--- config.mk ---
export PLATFORM = ihp-sg13g2
export DESIGN_NAME = demux41_lanes
export DESIGN_NICKNAME = d
export VERILOG_FILES = /design/src/rtl/lanes_pkg.sv /design/src/rtl/sync_edge.sv /design/src/rtl/demux41_lanes.sv
export SDC_FILE = /design/constraint.sdc
export NUM_CORES = 1
export LEC_CHECK = 0
export BUFFER_PORTS_ARGS = -buffer_cell sg13g2_buf_2
export CELL_PAD_IN_SITES_DETAIL_PLACEMENT = 1
export CELL_PAD_IN_SITES_GLOBAL_PLACEMENT = 1
export CORE_MARGIN = 22
export CORE_UTILIZATION = 35
export DETAILED_ROUTE_END_ITERATION = 7
export PLACE_DENSITY = 0.71
export SETUP_SLACK_MARGIN = 0.02
export SLEW_MARGIN = 20
export SYNTH_ARGS = -nofsm -noshare
export SYNTH_HDL_FRONTEND = slang
export SYNTH_SLANG_ARGS = --single-unit
--- constraint.sdc ---
create_clock -name clk -period 1.52 [get_ports clk]
set_input_delay 0.152 -clock clk [delete_from_list [all_inputs] [get_ports clk]]
set_output_delay 0.152 -clock clk [all_outputs]
set_load 0.005 [all_outputs]
--- src/rtl/lanes_pkg.sv ---
// Shared types and constants for the lane demultiplexer and its selector peer.
package lanes_pkg;

   localparam int LANES  = 4;
   localparam int DATA_W = 2;

   typedef logic [1:0]        lane_idx_t;
   typedef logic [DATA_W-1:0] lane_data_t;

   // Lane addressing mode taken from the mode switch.
   typedef enum logic {
      MODE_ADDR = 1'b0,
      MODE_SEQ  = 1'b1
   } mode_e;

   // Switch field positions; only sw[6:0] carry meaning.
   localparam int SW_DATA_LSB = 0;
   localparam int SW_SEL_LSB  = 2;
   localparam int SW_WR_BIT   = 4;
   localparam int SW_MODE_BIT = 5;
   localparam int SW_CLR_BIT  = 6;
   localparam int SW_USED_W   = 7;

   // LED field positions.
   localparam int LED_LANES_LSB = 0;
   localparam int LED_MASK_LSB  = 8;
   localparam int LED_PTR_LSB   = 12;
   localparam int LED_FULL_BIT  = 14;
   localparam int LED_OVF_BIT   = 15;

endpackage

--- src/rtl/sync_edge.sv ---
// Multi-bit input synchronizer with a rising-edge pulse on one chosen bit.
// SYNC_STAGES must be at least 2.
module sync_edge #(
   parameter int SYNC_STAGES = 2,
   parameter int W           = 7,
   parameter int EDGE_BIT    = 0
) (
   input  logic         clk,
   input  logic         rst_n,
   input  logic [W-1:0] async_i,
   output logic [W-1:0] sync_o,
   output logic         rise_o
);

   logic [SYNC_STAGES-1:0][W-1:0] stage_q, stage_d;
   logic                          prev_q, prev_d;

   assign stage_d = {stage_q[SYNC_STAGES-2:0], async_i};
   assign prev_d  = stage_q[SYNC_STAGES-1][EDGE_BIT];

   assign sync_o  = stage_q[SYNC_STAGES-1];
   // A level held high yields a single pulse: only the 0->1 transition counts.
   assign rise_o  = stage_q[SYNC_STAGES-1][EDGE_BIT] & ~prev_q;

   // Synchronizer chain plus one-cycle delay of the edge bit.
   always_ff @(posedge clk or negedge rst_n) begin
      if (!rst_n) begin
         stage_q <= '0;
         prev_q  <= 1'b0;
      end else begin
         // NOTE: non-blocking assignments here so every flop samples the pre-edge value of its neighbour.
         stage_q <= stage_d;
         prev_q  <= prev_d;
      end
   end

endmodule

--- src/rtl/demux41_lanes.sv ---
// Registered 1-to-4 demultiplexer: writes switch data into one of four lanes,
// addressed by switches or by an auto-incrementing pointer, and shows state on LEDs.
module demux41_lanes
   import lanes_pkg::*;
#(
   parameter int SYNC_STAGES = 2
) (
   input  logic        clk,
   input  logic        rst,
   input  logic [9:0]  sw,
   output logic [15:0] ledr
);

   logic [SW_USED_W-1:0] sw_s;
   logic                 wr;
   logic                 unused_sw;

   // The raw-level copy of the strobe and sw[9:7] carry no function here.
   assign unused_sw = ^{sw[9:7], sw_s[SW_WR_BIT]};

   sync_edge #(
      .SYNC_STAGES (SYNC_STAGES),
      .W           (SW_USED_W),
      .EDGE_BIT    (SW_WR_BIT)
   ) u_sync (
      .clk     (clk),
      .rst_n   (rst),
      .async_i (sw[SW_USED_W-1:0]),
      .sync_o  (sw_s),
      .rise_o  (wr)
   );

   lane_data_t [LANES-1:0] lanes_q, lanes_d;
   logic [LANES-1:0]       mask_q, mask_d;
   lane_idx_t              ptr_q, ptr_d;
   logic                   full_q, full_d;
   logic                   ovf_q, ovf_d;
   logic [15:0]            ledr_q, ledr_d;

   mode_e      mode;
   lane_idx_t  sel;
   lane_idx_t  target;
   lane_data_t data;
   logic       clr;

   assign mode   = mode_e'(sw_s[SW_MODE_BIT]);
   assign sel    = sw_s[SW_SEL_LSB +: 2];
   assign data   = sw_s[SW_DATA_LSB +: DATA_W];
   assign clr    = sw_s[SW_CLR_BIT];
   assign target = (mode == MODE_SEQ) ? ptr_q : sel;

   // Next lane/mask/pointer/flag state; clear dominates a same-cycle write.
   always_comb begin
      // NOTE: every output gets a default first so no path leaves a value unassigned (no latches).
      lanes_d = lanes_q;
      mask_d  = mask_q;
      ptr_d   = ptr_q;
      ovf_d   = ovf_q;
      if (clr) begin
         lanes_d = '0;
         mask_d  = '0;
         ptr_d   = '0;
         ovf_d   = 1'b0;
      end else if (wr) begin
         lanes_d[target] = data;
         mask_d[target]  = 1'b1;
         if (mode == MODE_SEQ) begin
            ptr_d = ptr_q + lane_idx_t'(1);
            // A sequential write into an already full set overwrites an unread wrap.
            if (full_q) begin
               ovf_d = 1'b1;
            end
         end
      end
      full_d = &mask_d;
   end

   // Pack the current state into the LED image.
   always_comb begin
      ledr_d                                  = '0;
      ledr_d[LED_LANES_LSB +: LANES*DATA_W]   = lanes_q;
      ledr_d[LED_MASK_LSB +: LANES]           = mask_q;
      ledr_d[LED_PTR_LSB +: 2]                = ptr_q;
      ledr_d[LED_FULL_BIT]                    = full_q;
      ledr_d[LED_OVF_BIT]                     = ovf_q;
   end

   // Lane array, bookkeeping and LED output registers.
   always_ff @(posedge clk or negedge rst) begin
      if (!rst) begin
         // NOTE: the lane array is reset like any other flop because the LEDs must read zero out of reset.
         lanes_q <= '0;
         mask_q  <= '0;
         ptr_q   <= '0;
         full_q  <= 1'b0;
         ovf_q   <= 1'b0;
         ledr_q  <= '0;
      end else begin
         lanes_q <= lanes_d;
         mask_q  <= mask_d;
         ptr_q   <= ptr_d;
         full_q  <= full_d;
         ovf_q   <= ovf_d;
         ledr_q  <= ledr_d;
      end
   end

   assign ledr = ledr_q;

endmodule

--- ihp-sg13g2_excerpts/config.mk ---
# Some lines of ihp-sg13g2/config.mk
# The design's config.mk overrides what is set with ?=.
export DONT_USE_CELLS += \
sg13g2_lgcp_1 \
sg13g2_sighold \
sg13g2_slgcp_1 \
sg13g2_dfrbp_2
export CORE_MARGIN ?= 17.5
export PLACE_DENSITY ?= 0.65
export MIN_ROUTING_LAYER    ?= Metal2
export MAX_ROUTING_LAYER    ?= Metal5
--- ihp-sg13g2_excerpts/tech.lef ---
# Some lines of ihp-sg13g2/lef/sg13g2_tech.lef
LAYER Metal2
  TYPE ROUTING ;
  DIRECTION VERTICAL ;
  PITCH 0.48 ;
  WIDTH 0.20 ;
END Metal2
LAYER Metal3
  TYPE ROUTING ;
  DIRECTION HORIZONTAL ;
  PITCH 0.42 ;
  WIDTH 0.20 ;
END Metal3
LAYER Metal4
  TYPE ROUTING ;
  DIRECTION VERTICAL ;
  PITCH 0.48 ;
  WIDTH 0.20 ;
END Metal4
LAYER Metal5
  TYPE ROUTING ;
  DIRECTION HORIZONTAL ;
  PITCH 0.42 ;
  WIDTH 0.20 ;
END Metal5
# Some lines of ihp-sg13g2/lef/sg13g2_stdcell.lef
SITE CoreSite
  CLASS CORE ;
  SIZE 0.48 BY 3.78 ;
END CoreSite
--- ihp-sg13g2_excerpts/setRC.tcl ---
# Some lines of ihp-sg13g2/setRC.tcl
# kohm/um and pF/um, for estimates until the routed wires are extracted.
set_layer_rc -layer Metal2 -resistance 2.53519E-03 -capacitance 1.69121E-04
set_layer_rc -layer Metal3 -resistance 1.54329E-03 -capacitance 1.82832E-04
set_layer_rc -layer Metal4 -resistance 6.31424E-04 -capacitance 1.66454E-04
set_layer_rc -layer Metal5 -resistance 6.84051E-04 -capacitance 8.57431E-05
set_wire_rc -signal -resistance 2.07259E-03 -capacitance 1.73072E-04
set_wire_rc -clock -resistance 2.48603E-03 -capacitance 1.44812E-04
--- ihp-sg13g2_excerpts/cells.lib ---
/* An excerpt, not the whole library; the values are those that the flow read. It holds, for a
   selection of cell families, the type with the most instances after synthesis of run 1. It also
   covers part of the worst setup path after layout of run 1. Delay tables are given for some arcs
   of that path. Of an arc's conditions, only those that set its delay on the path are kept. Other
   cells, attributes and tables are omitted. */
/* ihp-sg13g2/lib/sg13g2_stdcell_typ_1p20V_25C.lib */
library (sg13g2_stdcell_typ_1p20V_25C) {
  delay_model : table_lookup;
  capacitive_load_unit (1,pf);
  leakage_power_unit : "1pW";
  time_unit : "1ns";
  voltage_unit : "1V";
  nom_temperature : 25;
  nom_voltage : 1.2;
  operating_conditions (sg13g2_stdcell_typ_1p20V_25C) {
    process : 1;
    temperature : 25;
    voltage : 1.2;
  }
  lu_table_template (TIMING_DELAY_7x7ds1) {
    variable_1 : input_net_transition;
    variable_2 : total_output_net_capacitance;
  }
  cell (sg13g2_a21oi_1) {
    area : 9.072;
    cell_leakage_power : 114.477;
    pin (Y) {
      direction : "output";
      function : "!((A1*A2)+B1)";
    }
    pin (A1) {
      direction : "input";
      capacitance : 0.00301392;
      rise_capacitance : 0.00298592;
      fall_capacitance : 0.00304192;
    }
    pin (A2) {
      direction : "input";
      capacitance : 0.00304949;
      rise_capacitance : 0.00309582;
      fall_capacitance : 0.00300316;
    }
    pin (B1) {
      direction : "input";
      capacitance : 0.00287829;
      rise_capacitance : 0.0029488;
      fall_capacitance : 0.00280779;
    }
  }
  cell (sg13g2_dfrbpq_1) {
    area : 48.9888;
    cell_leakage_power : 510.516;
    pin (Q) {
      direction : "output";
      function : "IQ";
      timing () {
        related_pin : "CLK";
        timing_sense : non_unate;
        timing_type : rising_edge;
        cell_rise (TIMING_DELAY_7x7ds1) {
          index_1 ("0.0186, 0.0966, 0.174, 0.3294, 0.6408, 1.263, 2.5074");
          index_2 ("0.001, 0.0234, 0.039, 0.0648, 0.108, 0.18, 0.3");
          values ( \
            "0.156312, 0.221556, 0.264872, 0.336742, 0.456284, 0.655461, 0.98727", \
            "0.193883, 0.259702, 0.303134, 0.374646, 0.494267, 0.693571, 1.02603", \
            "0.219552, 0.28525, 0.328671, 0.400172, 0.519756, 0.718981, 1.05283", \
            "0.258003, 0.323679, 0.367198, 0.438686, 0.558207, 0.75734, 1.0894", \
            "0.313349, 0.378983, 0.422406, 0.494019, 0.613563, 0.812697, 1.14462", \
            "0.389671, 0.455303, 0.498808, 0.570266, 0.689911, 0.889149, 1.22102", \
            "0.492522, 0.55849, 0.601935, 0.673454, 0.793027, 0.992345, 1.32417" \
          );
        }
      }
    }
    pin (CLK) {
      direction : "input";
      capacitance : 0.00276968;
      rise_capacitance : 0.00296935;
      fall_capacitance : 0.00253673;
    }
    pin (D) {
      direction : "input";
      capacitance : 0.00141962;
      rise_capacitance : 0.00140953;
      fall_capacitance : 0.00142972;
    }
    pin (RESET_B) {
      direction : "input";
      capacitance : 0.00508666;
      rise_capacitance : 0.00509659;
      fall_capacitance : 0.00507838;
    }
    ff (IQ,IQN) {
      clear : "RESET_B'";
      clocked_on : "CLK";
      next_state : "D";
    }
  }
  cell (sg13g2_inv_1) {
    area : 5.4432;
    cell_leakage_power : 63.0032;
    pin (Y) {
      direction : "output";
      function : "!(A)";
    }
    pin (A) {
      direction : "input";
      capacitance : 0.00286745;
      rise_capacitance : 0.0029192;
      fall_capacitance : 0.00281571;
    }
  }
  cell (sg13g2_mux2_2) {
    area : 19.9584;
    pin (X) {
      direction : "output";
      function : "(!S*A0)+(S*A1)";
      timing () {
        related_pin : "S";
        timing_sense : negative_unate;
        timing_type : combinational;
        when : "(A0 * !A1)";
        cell_fall (TIMING_DELAY_7x7ds1) {
          index_1 ("0.0186, 0.0966, 0.174, 0.3294, 0.6408, 1.263, 2.5074");
          index_2 ("0.001, 0.0468, 0.078, 0.1296, 0.216, 0.36, 0.6");
          values ( \
            "0.15996, 0.238554, 0.27659, 0.335951, 0.43254, 0.592519, 0.858846", \
            "0.193317, 0.272163, 0.310003, 0.369416, 0.466192, 0.626262, 0.892759", \
            "0.214624, 0.293276, 0.331283, 0.390525, 0.48729, 0.647503, 0.913652", \
            "0.245266, 0.323874, 0.36169, 0.42102, 0.517797, 0.677954, 0.944068", \
            "0.28999, 0.36845, 0.406695, 0.465923, 0.56268, 0.722743, 0.98889", \
            "0.352524, 0.431608, 0.469421, 0.528779, 0.62552, 0.785975, 1.05203", \
            "0.437078, 0.517357, 0.555379, 0.61486, 0.71183, 0.872073, 1.13843" \
          );
        }
      }
    }
    pin (A0) {
      direction : "input";
      capacitance : 0.00277208;
      rise_capacitance : 0.00281155;
      fall_capacitance : 0.0027326;
    }
    pin (A1) {
      direction : "input";
      capacitance : 0.00287527;
      rise_capacitance : 0.00291488;
      fall_capacitance : 0.00283566;
    }
    pin (S) {
      direction : "input";
      capacitance : 0.00504218;
      rise_capacitance : 0.0050886;
      fall_capacitance : 0.00499575;
    }
  }
  cell (sg13g2_nand2_1) {
    area : 7.2576;
    cell_leakage_power : 81.2456;
    pin (Y) {
      direction : "output";
      function : "!(A*B)";
    }
    pin (A) {
      direction : "input";
      capacitance : 0.00288593;
      rise_capacitance : 0.00292764;
      fall_capacitance : 0.00284422;
    }
    pin (B) {
      direction : "input";
      capacitance : 0.00297812;
      rise_capacitance : 0.00309603;
      fall_capacitance : 0.0028602;
    }
  }
  cell (sg13g2_nand3b_1) {
    area : 12.7008;
    pin (Y) {
      direction : "output";
      function : "!(!A_N*B*C)";
      timing () {
        related_pin : "A_N";
        timing_sense : positive_unate;
        timing_type : combinational;
        cell_fall (TIMING_DELAY_7x7ds1) {
          index_1 ("0.0186, 0.0966, 0.174, 0.3294, 0.6408, 1.263, 2.5074");
          index_2 ("0.001, 0.0234, 0.039, 0.0648, 0.108, 0.18, 0.3");
          values ( \
            "0.0761481, 0.214057, 0.307378, 0.461502, 0.71923, 1.14883, 1.86472", \
            "0.107709, 0.245637, 0.339225, 0.493611, 0.751407, 1.18122, 1.89755", \
            "0.127132, 0.265134, 0.35891, 0.513288, 0.772956, 1.2013, 1.91731", \
            "0.155041, 0.292877, 0.386609, 0.541097, 0.799201, 1.22905, 1.94541", \
            "0.192686, 0.330485, 0.424028, 0.578499, 0.836764, 1.26663, 1.98261", \
            "0.239366, 0.381156, 0.473999, 0.627672, 0.88559, 1.31557, 2.03175", \
            "0.293573, 0.447047, 0.540555, 0.693723, 0.950757, 1.38022, 2.09688" \
          );
        }
      }
    }
    pin (A_N) {
      direction : "input";
      capacitance : 0.00222256;
      rise_capacitance : 0.00225252;
      fall_capacitance : 0.00219259;
    }
    pin (B) {
      direction : "input";
      capacitance : 0.00297309;
      rise_capacitance : 0.00307879;
      fall_capacitance : 0.00286738;
    }
    pin (C) {
      direction : "input";
      capacitance : 0.00298984;
      rise_capacitance : 0.00311115;
      fall_capacitance : 0.00286853;
    }
  }
}
Word-level counts from Yosys, hierarchy flattened

Index checks and enable logic that the tools add are counted.

Multiplexer cells: 17
Bitwise operators: 3
Reductions and logical operators: 7
$lt $le $gt $ge: 2
Add/subtract/negate cells: 1

Operators by type and width:

| operator            | number |
|---|---|
| $mux 8              | 2 |
| $mux 2              | 5 |
| $bwmux 8            | 1 |
| $mux 4              | 2 |
| $reduce_bool 2->1   | 3 |
| $mux 1              | 5 |
| $demux 2 s2         | 1 |
| $or 4x4->4          | 1 |
| $reduce_and 4->1    | 1 |
| $lt 2x3->1 const B  | 1 |
| $reduce_and 3->1    | 1 |
| $add 2x1->2 const B | 1 |
| $demux 1 s2         | 1 |
| $ge 2x1->1 const B  | 1 |
| $reduce_and 2->1    | 1 |
| $and 1x1->1         | 1 |
| $logic_and 1x1->1   | 1 |
| $not 1->1           | 1 |

Register bits: 47
Output and inout bits: 16
Bits of input ports: 12
Logic and storage cells: 42

Logic depth before layout (Yosys ltp)

Gate-level depths: netlist of run 1.

Depth in word-level cells: 9
Mapped depth: 4
Mapped depth without buffers: 4

Hierarchy

From an unflattened synthesis of run 1, not the netlist that was laid out.

Cell total of the unflattened synthesis: 112
Area total of the unflattened synthesis: 2968.3 um^2

Modules (own cells, without submodules):

| module        | sequential area each (um^2) | area each (um^2) | cells an instance | times used |
|---|---|---|---|---|
| demux41_lanes | 1567.6                      | 2220.8           | 96                | 1 |
| sync_edge     | 734.8                       | 747.5            | 16                | 1 |

Worst setup path before layout of run 1

No wires, ideal clock.

Path kind: flip-flop to flip-flop
Start: register u_sync.stage_q (netlist bit u_sync.sync_o[5])
End: register lanes_q[2] in the netlist's numbering
Required time: 1.404 ns
Path slack: 0.548 ns
Cell stages (with the launch flop): 5
Arrival time: 0.856 ns
Buffers on the path: 0
Path through: dfrbpq_1 -> mux2_2 -> nand3b_1 -> mux2_1 -> and2_1

Cells in the longest elaborated chain, start to end: 8

RTL lines:

| item                                                           | line                | text |
|---|---|---|
| from (decl)                                                    | sync_edge.sv:15     | `logic [SYNC_STAGES-1:0][W-1:0] stage_q, stage_d;` |
| from (signal assigned)                                         | sync_edge.sv:32     | `stage_q <= stage_d;` |
| $mux 2 (*)                                                     | demux41_lanes.sv:50 | `assign target = (mode == MODE_SEQ) ? ptr_q : sel;` |
| $lt 2x3->1 (not written as such) or $ge 2x1->1 (tied branches) | demux41_lanes.sv:65 | `lanes_d[target] = data;` |
| $logic_and 1x1->1 (not written as such)                        | demux41_lanes.sv:65 |  |
| $mux 2 (not written as such)                                   | demux41_lanes.sv:65 |  |
| $demux 2 s2 (*)                                                | demux41_lanes.sv:65 |  |
| $bwmux 8 (*)                                                   | demux41_lanes.sv:65 |  |
| $mux 8 (*)                                                     | demux41_lanes.sv:64 | `end else if (wr) begin` |
| $mux 8 (*)                                                     | demux41_lanes.sv:59 | `if (clr) begin` |
| to (signal assigned)                                           | demux41_lanes.sv:99 | `lanes_q <= lanes_d;` |
| to (decl)                                                      | demux41_lanes.sv:33 | `lane_data_t [LANES-1:0] lanes_q, lanes_d;` |

Mark *: on every way between the ends. The rest lies on a longest branch, timed or not. The select of a mux whose other input is x is not followed.
A chain may end at the register's enable or synchronous reset.

Final worst setup path of run 1

Start: register u_sync.stage_q (netlist bit u_sync.sync_o[5])
End: register lanes_q[3] in the netlist's numbering

Same word-level chain as after synthesis.

The excerpt's cells in the synthesized netlist of run 1

Cells by type:

| cell             | number | total area (um^2) |
|---|---|---|
| dfrbpq_1         | 47     | 2302.5 |
| a21oi_1          | 10     | 90.7 |
| nand2_1          | 8      | 58.1 |
| inv_1            | 7      | 38.1 |
| mux2_2           | 2      | 39.9 |
| nand3b_1         | 1      | 12.7 |
| other types (15) | 30     | 350.1 |
| total            | 105    | 2892.1 |

Worst setup path after layout of run 1, arc by arc

Loads are pin plus wire capacitance. Wire resistance can move a delay away from a plain table lookup.

Path kind: flip-flop to flip-flop
Launch clock arrival: 0.2277 ns

Arcs:

| cell     | timing arc | edge in and out | wire delay to the input (ns) | slew at the input (ns) | load (pF) | cell delay (ns) |
|---|---|---|---|---|---|---|
| dfrbpq_1 | CLK->Q     | rise->rise      | 0.0000                       | 0.0426                 | 0.0325    | 0.2584 |
| mux2_2   | S->X       | rise->fall      | 0.0002                       | 0.1372                 | 0.0296    | 0.2534 |
| nand3b_1 | A_N->Y     | fall->fall      | 0.0004                       | 0.0776                 | 0.0207    | 0.2215 |
| mux2_1   | S->X       | fall->rise      | 0.0001                       | 0.1925                 | 0.0042    | 0.1830 |
| and2_1   | B->X       | rise->rise      | 0.0000                       | 0.0366                 | 0.0019    | 0.0808 |

Arrival time: 1.2255 ns
Required time: 1.6356 ns
Path slack: 0.4102 ns

==> out/qor.yml, run 1 <==
nWellTaps: 0
powerDensity_nw_per_um2: 659
postSynthCellCount: 105
synthTopCellsByArea: "dfrbpq_1 80%, a21oi_1 3.1%, mux2_1 2.5%"
synthDistinctLibCells: 21
worst_pin_slew_ns: 0.257
yosysWarnings: 1
critPathLaunchType: "flip-flop"
grt_max_degree: 9
fin_crit_ns: 1.11
drv_fanout: 0
drt-total-wl_mm: 3.98
post-route-drc-count: 0
grt_usage_pct: 3.45
hpwlAfterDp_mm: 2.92
fin_ws_ns: 0.410
reg2reg_to: "lanes_q[3]$_DFFE_PN0P_"
endpoint_kind: "flip-flop"
maxCapViolations: 0
rows: 23
peakVddDrop_mv: 3.98
yosys.area.top_type: "dfrbpq_1"
final_common_cell: "dfrbpq_1"
period_share_pct: 73.0
dieArea_um2: 18200
max_freq_ghz: 0.901
initial_core_util_pct: 36.7
slew_headroom_pct: 89.8
first_pass_iters: 3
status: "finished clean"
critical_path_required_ns: 1.64
wl_per_cell_um: 25.8
clock_path_buffers: 2
dp.cells: 137
dpl_worst_slack_ns: 0.431
grt_pass1_wl_mm: 6.42
fin_area_um2: 3420
drtIter0Drc: 37
ios: 28
rsz0062_at_grt: "false"
vias_per_cell: 5.70
fin_cells: 154
area_delta_synth_final_pct: 18.2
ff2ff_setup_slack_ns: 0.41
clk_pin_slew_ns: 0.04
die_w_um: 135
crit_path_max_fanout: 7
syn_area_per_cell_um2: 27.5
drive_gt1_share_pct: 25.3
dieHeight_um: 135
ys_ff_latch: 47
gp_congestion: 0.501
grt.overflow.total: 0
place_area_um2: 3170
p_leak_nw: 285
clock_latency_ns: 0.23
syn_area_um2: 2890
port_buffers: 24
p_total_mw: 2.25
antennaDiodeCount: 0
crit_type: "reg -> reg"
tns_ns: 0
cts_tree: "built"
r2r_start: "u_sync.sync_o[5]$_DFF_PN0_"
antenna_found_initial: 0
skew_ns: 0.00384
hold_viol: 0
worstRegToRegCells: 4
drtAntennaViolNets: 0
cts_root_buffer: "buf_4"
core_um2: 7890
first_global_vias: 954
num_vias: 878
yosysTopAreaCellShare_pct: 79.6
clkSinkCount: 47
htreeDepth: 3
slew_violations: 0
post-cts-setup-buffer-count: 0
crit_arrival_ns: 1.23
numCtsBuffers: 9
fin_nets: 167
setup-violations-final: 0
hold_class: "in -> async"
final_cell_mix: "47 x dfrbpq_1, 24 x buf_2, 10 x a21oi_1, 9 x buf_4, 9 x buf_1"
synth_nets: 117
synth_seq_area_share_pct: 79.6
-- repair_timing --
action | CTS | global route
endpoints found under the hold margin | 5 | 2
resized for setup | 0 | 0
endpoints found under the setup margin | 0 | 0
hold buffers | 5 | 2
-- report_power, final --
part           internal (mW)  switching, mW
combinational         0.0371         0.0369
sequential              1.70         0.0124
clock                  0.219          0.247
total                   1.96          0.296
-- synthesized netlist by cell type --
master	n
o21ai_1	1
mux2_1	4
mux2_2	2
nand4_1	1
nor4_2	1
a21oi_1	10
nand3b_1	1
a22oi_1	1
nand2b_1	3
nand2_1	8
nor2b_2	1
nor2_1	3
nand3_1	3
xor2_1	2
nor2b_1	1
and3_1	1
dfrbpq_1	47
inv_1	7
and4_2	2
and2_1	5
buf_1	1
-- through the flow --
stage                     util [%]  hold slack (ns)
after global routing          43.3            0.116
after detailed placement      40.2            0.185
final                         43.3            0.135
after floorplan                  -            0.184
after global placement        40.2            0.184
after CTS                     42.9          0.00245
-- cells by family after synthesis --
logic type      count (synthesis)  synth area share (%)
xor+xnor                        2                  1.00
simple gates                   30                  10.1
flops                          47                  79.6
buf+inv                         8                  1.57
compound gates                 12                  3.83
mux                             6                  3.89
-- sequential cells by signal, indices dropped and copies added, names as in the netlist --
| register | count |
|---|---|
| u_sync.stage_d | 7 |
| ptr_q | 2 |
| ledr | 16 |
| ovf_q | 1 |
| mask_q | 4 |
| lanes_q | 8 |
| u_sync.sync_o | 7 |
| full_q | 1 |
| u_sync.prev_q | 1 |
-- critical path, stage by stage, from the launching register on --
cell and delay (ns):
dfrbpq_1 0.26, mux2_2 0.25, nand3b_1 0.22, mux2_1 0.18
and2_1 0.08
-- worst max-delay path by stage --
stage | cells past startpoint | to | slack [ns] | start
detailed placement | 4 | lanes_q[3]$_DFFE_PN0P_ | 0.43 | u_sync.sync_o[5]$_DFF_PN0_
global placement | 4 | lanes_q[2]$_DFFE_PN0P_ | 0.46 | u_sync.sync_o[5]$_DFF_PN0_
floorplan | 4 | lanes_q[2]$_DFFE_PN0P_ | 0.55 | u_sync.sync_o[5]$_DFF_PN0_
global route | 4 | full_q$_DFF_PN0_ | 0.34 | u_sync.sync_o[5]$_DFF_PN0_
CTS | 4 | lanes_q[3]$_DFFE_PN0P_ | 0.41 | u_sync.sync_o[5]$_DFF_PN0_
finish | 4 | lanes_q[3]$_DFFE_PN0P_ | 0.41 | u_sync.sync_o[5]$_DFF_PN0_
-- layer usage --
metal	routed length (µm)	global-route usage, %	vias up
Metal4	0	0	0
Metal5	0	0	-
Metal3	1810	5.43	0
Metal2	2170	8.79	386
Metal1	-	-	492
-- area by class of cell --
cell class	count	area [µm²]
Sequential cell	47	2300
Multi-Input combinational cell	50	544
Timing Repair Buffer	40	397
Clock inverter	1	5.44
Fill cell	500	4470
Clock buffer	9	131
Inverter	7	38.1
(Power assumes the default switching activity.)
==> inputs of run 2 (changes only) <==
--- a/config.mk
+++ b/config.mk
@@ -11,7 +11,7 @@
 export CORE_MARGIN = 22
 export CORE_UTILIZATION = 35
 export DETAILED_ROUTE_END_ITERATION = 7
-export PLACE_DENSITY = 0.71
+export PLACE_DENSITY = 0.74
 export SETUP_SLACK_MARGIN = 0.02
 export SLEW_MARGIN = 20
 export SYNTH_ARGS = -nofsm -noshare
==> constraint.sdc (replaced) <==
create_clock -name clk -period 0.95 [get_ports clk]
set_input_delay 0.095 -clock clk [delete_from_list [all_inputs] [get_ports clk]]
set_output_delay 0.095 -clock clk [all_outputs]
set_load 0.005 [all_outputs]
==> out/qor.yml, run 2 (same netlist as run 1, synthesis figures left out) <==
status: "finished with violations"  # was finished clean
violations: "negative setup slack"
dieArea_um2: 18200  # unchanged
dpl_worst_slack_ns: -0.0137  # was 0.431 ns
p_total_mw: 3.72  # was 2.25 mW
place_area_um2: 3230  # was 3170 µm²
grt_max_degree: 9  # unchanged
port_buffers: 24  # unchanged
antennaDiodeCount: 0  # unchanged
gp_congestion: 0.496  # was 0.501
rows: 23  # unchanged
powerDensity_nw_per_um2: 1030  # was 659 nW/µm²
fin_ws_ns: -0.0264  # was 0.410 ns
drv_fanout: 0  # unchanged
slew_headroom_pct: 91.3  # was 89.8%
first_pass_iters: 4  # was 3
worst_pin_slew_ns: 0.217  # was 0.257 ns
final_common_cell: "dfrbpq_1"  # unchanged
fin_crit_ns: 0.976  # was 1.11 ns
slew_violations: 0  # unchanged
p_leak_nw: 274  # was 285 nW
vias_per_cell: 5.54  # was 5.70
peakVddDrop_mv: 6.94  # was 3.98 mV
seqCellArea_um2: 2310  # was 2300 µm²
period_share_pct: 103  # was 73.0%
max_freq_ghz: 1.02  # was 0.901 GHz
htreeDepth: 3  # unchanged
whs_ns: 0.196  # was 0.135 ns
nFillCells: 503  # was 500
die_w_um: 135  # unchanged
first_global_vias: 1044  # was 954
post-route-drc-count: 0  # unchanged
crit_type: "reg -> reg"  # unchanged
slowest_delay_ns: 0.20  # was 0.26 ns
grt_usage_pct: 3.83  # was 3.45%
final_cell_mix: "44 x dfrbpq_1, 28 x buf_2, 25 x buf_1, 10 x buf_4"  # was 47 x dfrbpq_1, 24 x buf_2, 10 x a21oi_1, 9 x buf_4, 9 x buf_1
setup-violations-final: 4  # was 0
crit_chain: "mux2_2 > buf_1 > nand3_1 > mux2_1 > and2_1"  # was mux2_2 > nand3b_1 > mux2_1 > and2_1
critical_path_required_ns: 1.06  # was 1.64 ns
critPathLaunchType: "flip-flop"  # unchanged
core_um2: 7890  # unchanged
clkSinkCount: 47  # unchanged
drive_gt1_share_pct: 30.3  # was 25.3%
crit_path_max_fanout: 4  # was 7
hold_class: "reg -> reg"  # was in -> async
dieHeight_um: 135  # unchanged
area_delta_synth_final_pct: 25.1  # was 18.2%
endpoint_kind: "flip-flop"  # unchanged
multi_input_area_um2: 572  # was 544 µm²
numCtsBuffers: 9  # unchanged
skew_ns: 0.00485  # was 0.00384 ns
wl_per_cell_um: 26.9  # was 25.8 µm
clk_pin_slew_ns: 0.04  # about the same
num_vias: 970  # was 878
antenna_found_initial: 0  # unchanged
fin_nets: 182  # was 167
cts_root_buffer: "buf_4"  # unchanged
drtIter0Drc: 38  # was 37
hold_viol: 0  # unchanged
ios: 28  # unchanged
maxCapViolations: 0  # unchanged
hpwlAfterDp_mm: 3.21  # was 2.92 mm
clock_latency_ns: 0.23  # about the same
clock_path_buffers: 2  # unchanged
rsz0062_at_grt: "true"  # was false
drt-total-wl_mm: 4.71  # was 3.98 mm
largest_register_ffs: 16  # unchanged
grt.overflow.total: 0  # unchanged
crit_slowest_cell: "dfrbpq_2"  # was dfrbpq_1
drtAntennaViolNets: 0  # unchanged
initial_core_util_pct: 36.7  # unchanged
crit_arrival_ns: 1.09  # was 1.23 ns
grt_pass1_wl_mm: 7.08  # was 6.42 mm
fin_area_um2: 3620  # was 3420 µm²
cts_tree: "built"  # unchanged
cpLargestDelayFamily: "multiplexers"  # unchanged
nWellTaps: 0  # unchanged
cp_num_buf_inv: 1  # was 0
[run 2: cell types whose count changed in the layout (fill, tap and decap cells not counted), moves of 2 or more]
cell / change
buf_1: +16
a21oi_1: -2
nand2_1: -3
dfrbpq_2: +3
dfrbpq_1: -3
buf_2: +4
a21oi_2: +2
nand2_2: +3
[run 2: worst paths after layout]
path                       cells after the start                         end                    startpoint  slack, ns
min in group asynchronous                      2           ledr[5]$_DFF_PN0_                           rst       0.21
max                                            5      lanes_q[6]$_DFFE_PN0P_    u_sync.sync_o[5]$_DFF_PN0_      -0.03
max reg2reg                                    5      lanes_q[6]$_DFFE_PN0P_    u_sync.sync_o[5]$_DFF_PN0_      -0.03
min reg2reg                                    0  u_sync.sync_o[6]$_DFF_PN0_  u_sync.stage_d[13]$_DFF_PN0_       0.20
max in group asynchronous                      2           ledr[3]$_DFF_PN0_                           rst       0.56
min                                            0  u_sync.sync_o[6]$_DFF_PN0_  u_sync.stage_d[13]$_DFF_PN0_       0.20
[run 2: timing repair]
| action | CTS | global route |
|---|---|---|
| gates cloned | 0 | 0 |
| pin swaps | 7 | 1 |
| setup buffers | 4 | 3 |
| hold buffers | 7 | 0 |
| gates resized for setup | 6 | 5 |
| endpoints found under the hold margin | 7 | 0 |
| endpoints found under the setup margin | 9 | 13 |
[run 2: per-stage QoR]
stage	instances	setup TNS [ns]	util, %
3_5_place_dp	145	-0.0439	40.9
4_1_cts	172	-0.00118	45.3
2_1_floorplan	105	0	-
6_report	175	-0.0820	45.9
5_1_grt	175	-0.502	45.9
3_3_place_gp	145	0	40.9
[run 2: layer usage]
metal	vias to the layer above	GRT usage (%)	routed length [µm]	part of all wire, %
Metal3	9	5.63	1950	41
Metal4	0	0	35	0.74
Metal5	-	0	0	0
Metal2	436	10.3	2730	58
Metal1	525	-	-	-
[run 2: power breakdown]
group          internal [mW]  total (mW)  switching [mW]
combinational         0.0717       0.142          0.0701
sequential              2.72        2.74          0.0201
clock                  0.422       0.839           0.417
[run 2: area by class of cell]
type | count | area share (%)
Multi-Input combinational cell | 50 | 15.8
Inverter | 7 | 1.05
Timing Repair Buffer | 55 | 14.4
Clock inverter | 1 | 0.150
Clock buffer | 15 | 4.81
Sequential cell | 47 | 63.8
==> inputs of run 3 (changes only) <==
--- a/config.mk
+++ b/config.mk
@@ -8,11 +8,13 @@
 export BUFFER_PORTS_ARGS = -buffer_cell sg13g2_buf_2
 export CELL_PAD_IN_SITES_DETAIL_PLACEMENT = 1
 export CELL_PAD_IN_SITES_GLOBAL_PLACEMENT = 1
+export CORE_ASPECT_RATIO = 2
 export CORE_MARGIN = 22
 export CORE_UTILIZATION = 35
 export DETAILED_ROUTE_END_ITERATION = 7
-export PLACE_DENSITY = 0.74
+export PLACE_DENSITY = 0.71
 export SETUP_SLACK_MARGIN = 0.02
+export SKIP_LAST_GASP = 1
 export SLEW_MARGIN = 20
 export SYNTH_ARGS = -nofsm -noshare
 export SYNTH_HDL_FRONTEND = slang
==> constraint.sdc (replaced) <==
create_clock -name clk -period 1.2 [get_ports clk]
set_input_delay 0.12 -clock clk [delete_from_list [all_inputs] [get_ports clk]]
set_output_delay 0.12 -clock clk [all_outputs]
set_load 0.005 [all_outputs]
==> out/qor.yml, run 3 (same netlist as run 1, synthesis figures left out) <==
status: "finished clean"  # was finished with violations
clock_latency_ns: 0.22  # was 0.23 ns
setup.worst_path.start: "u_sync.sync_o[5]$_DFF_PN0_"  # unchanged
numCtsBuffers: 9  # unchanged
final_cell_mix: "47 x dfrbpq_1, 24 x buf_2, 10 x a21oi_1, 10 x buf_4, 10 x buf_1"  # was 44 x dfrbpq_1, 28 x buf_2, 25 x buf_1, 10 x buf_4
clk_pin_slew_ns: 0.04  # about the same
drv_fanout: 0  # unchanged
setup-violations-final: 0  # was 4
dieHeight_um: 173  # was 135 µm
htreeDepth: 3  # unchanged
skew_ns: 0.00291  # was 0.00485 ns
grt_usage_pct: 3.36  # was 3.83%
endpoint_kind: "flip-flop"  # unchanged
wl_per_cell_um: 26.1  # was 26.9 µm
hpwlAfterDp_mm: 3.14  # was 3.21 mm
ios: 28  # unchanged
clkSinkCount: 47  # unchanged
rows: 33  # was 23
r2r_start: "u_sync.sync_o[5]$_DFF_PN0_"  # unchanged
critPathLaunchType: "flip-flop"  # unchanged
final_common_cell: "dfrbpq_1"  # unchanged
hold_class: "in -> async"  # was reg -> reg
dieArea_um2: 18700  # was 18,200 µm²
powerDensity_nw_per_um2: 826  # was 1030 nW/µm²
cts_resized: 0  # was 6
tns_ns: 0  # was -0.0820 ns
nWellTaps: 0  # unchanged
drtIter0Drc: 58  # was 38
die_w_um: 108  # was 135 µm
fin_cells: 156  # was 175
core_um2: 7960  # was 7890 µm²
first_global_vias: 929  # was 1,044
vias_per_cell: 5.73  # was 5.54
crit_slowest_cell: "dfrbpq_1"  # was dfrbpq_2
drt-total-wl_mm: 4.08  # was 4.71 mm
whs_ns: 0.109  # was 0.196 ns
fin_nets: 169  # was 182
crit_path_max_fanout: 7  # was 4
cts_tree: "built"  # unchanged
antenna_found_initial: 0  # unchanged
hold_viol: 0  # unchanged
area_delta_synth_final_pct: 18.9  # was 25.1%
fin_crit_ns: 1.10  # was 0.976 ns
initial_core_util_pct: 36.3  # was 36.7%
post-route-drc-count: 0  # unchanged
worst_pin_slew_ns: 0.236  # was 0.217 ns
gp_congestion: 0.502  # was 0.496
slew_headroom_pct: 90.6  # was 91.3%
crit_type: "reg -> reg"  # unchanged
port_buffers: 24  # unchanged
crit_arrival_ns: 1.21  # was 1.09 ns
drtAntennaViolNets: 0  # unchanged
clock_path_buffers: 2  # unchanged
maxCapViolations: 0  # unchanged
drive_gt1_share_pct: 25.6  # was 30.3%
cts_root_buffer: "buf_4"  # unchanged
num_vias: 894  # was 970
rsz0062_at_grt: "false"  # was true
grt_pass1_wl_mm: 6.43  # was 7.08 mm
peakVddDrop_mv: 5.90  # was 6.94 mV
p_leak_nw: 288  # was 274 nW
antennaDiodeCount: 0  # unchanged
worstRegToRegCells: 4  # was 5
first_pass_iters: 3  # was 4
period_share_pct: 92.1  # was 103%
max_freq_ghz: 0.905  # was 1.02 GHz
slew_violations: 0  # unchanged
largest_register_ffs: 16  # unchanged
slowest_delay_ns: 0.26  # was 0.20 ns
critical_path_required_ns: 1.31  # was 1.06 ns
grt.overflow.total: 0  # unchanged
crit_chain: "mux2_2 > nand3b_1 > mux2_1 > and2_1"  # was mux2_2 > buf_1 > nand3_1 > mux2_1 > and2_1
dp.cells: 138  # was 145
grt_max_degree: 9  # unchanged
==> run 3: cell count changes in the layout (fill, tap and decap cells not counted), sizes merged <==
cell	change
buf	-19
==> run 3: worst paths after layout <==
path	slack, ns	to
setup / recovery	0.1	lanes_q[2]$_DFFE_PN0P_
hold / removal	0.11	u_sync.stage_d[7]$_DFF_PN0_
setup reg to reg	0.1	lanes_q[2]$_DFFE_PN0P_
hold reg to reg	0.20	u_sync.sync_o[1]$_DFF_PN0_
max in group asynchronous	0.69	ledr[13]$_DFF_PN0_
min in group clk	0.20	u_sync.sync_o[1]$_DFF_PN0_
==> run 3: layer usage <==
layer | share of wire, % | track usage [%] | routed length, µm
Metal5 | 0 | 0 | 0
Metal4 | 0.37 | 0.403 | 15
Metal3 | 35 | 4.02 | 1410
Metal2 | 65 | 10.1 | 2650
==> run 3: final cells by class <==
type                       count  area [µm²]
clock buffer                   9         131
clock inverter                 1        5.44
fill                         515        4520
inverter                       7        38.1
multi-input combinational     50         544
sequential                    47        2300
timing repair buffer          42         419
==> run 3: what timing repair did <==
item | 4_1_cts | 5_1_grt
setup buffers | 0 | 1
hold endpoints to repair | 7 | 0
setup endpoints to repair | 0 | 1
hold buffers | 7 | 0
==> run 3: metrics by stage <==
step	utilization, %	setup slack, ns	total power [mW]	area [µm²]
after global routing	43.2	0.0230	2.92	3440
after detailed placement	40.0	0.111	2.28	3180
final	43.2	0.0952	2.84	3440
after global placement	40.0	0.120	2.27	3180
after floorplan	-	0.228	2.22	2890
after CTS	43.1	0.0898	2.87	3430
==> run 3: report_power, final <==
part           switching [mW]  total [mW]  internal (mW)
sequential             0.0162        2.17           2.15
combinational          0.0473      0.0961         0.0488
clock                   0.297       0.575          0.278
total                   0.360        2.84           2.48
==> run 3: critical path: cells and delay by family (launching register included) <==
family	cells	cell delay (ns)
mux	2	0.44
simple gates	2	0.29
flops	1	0.26
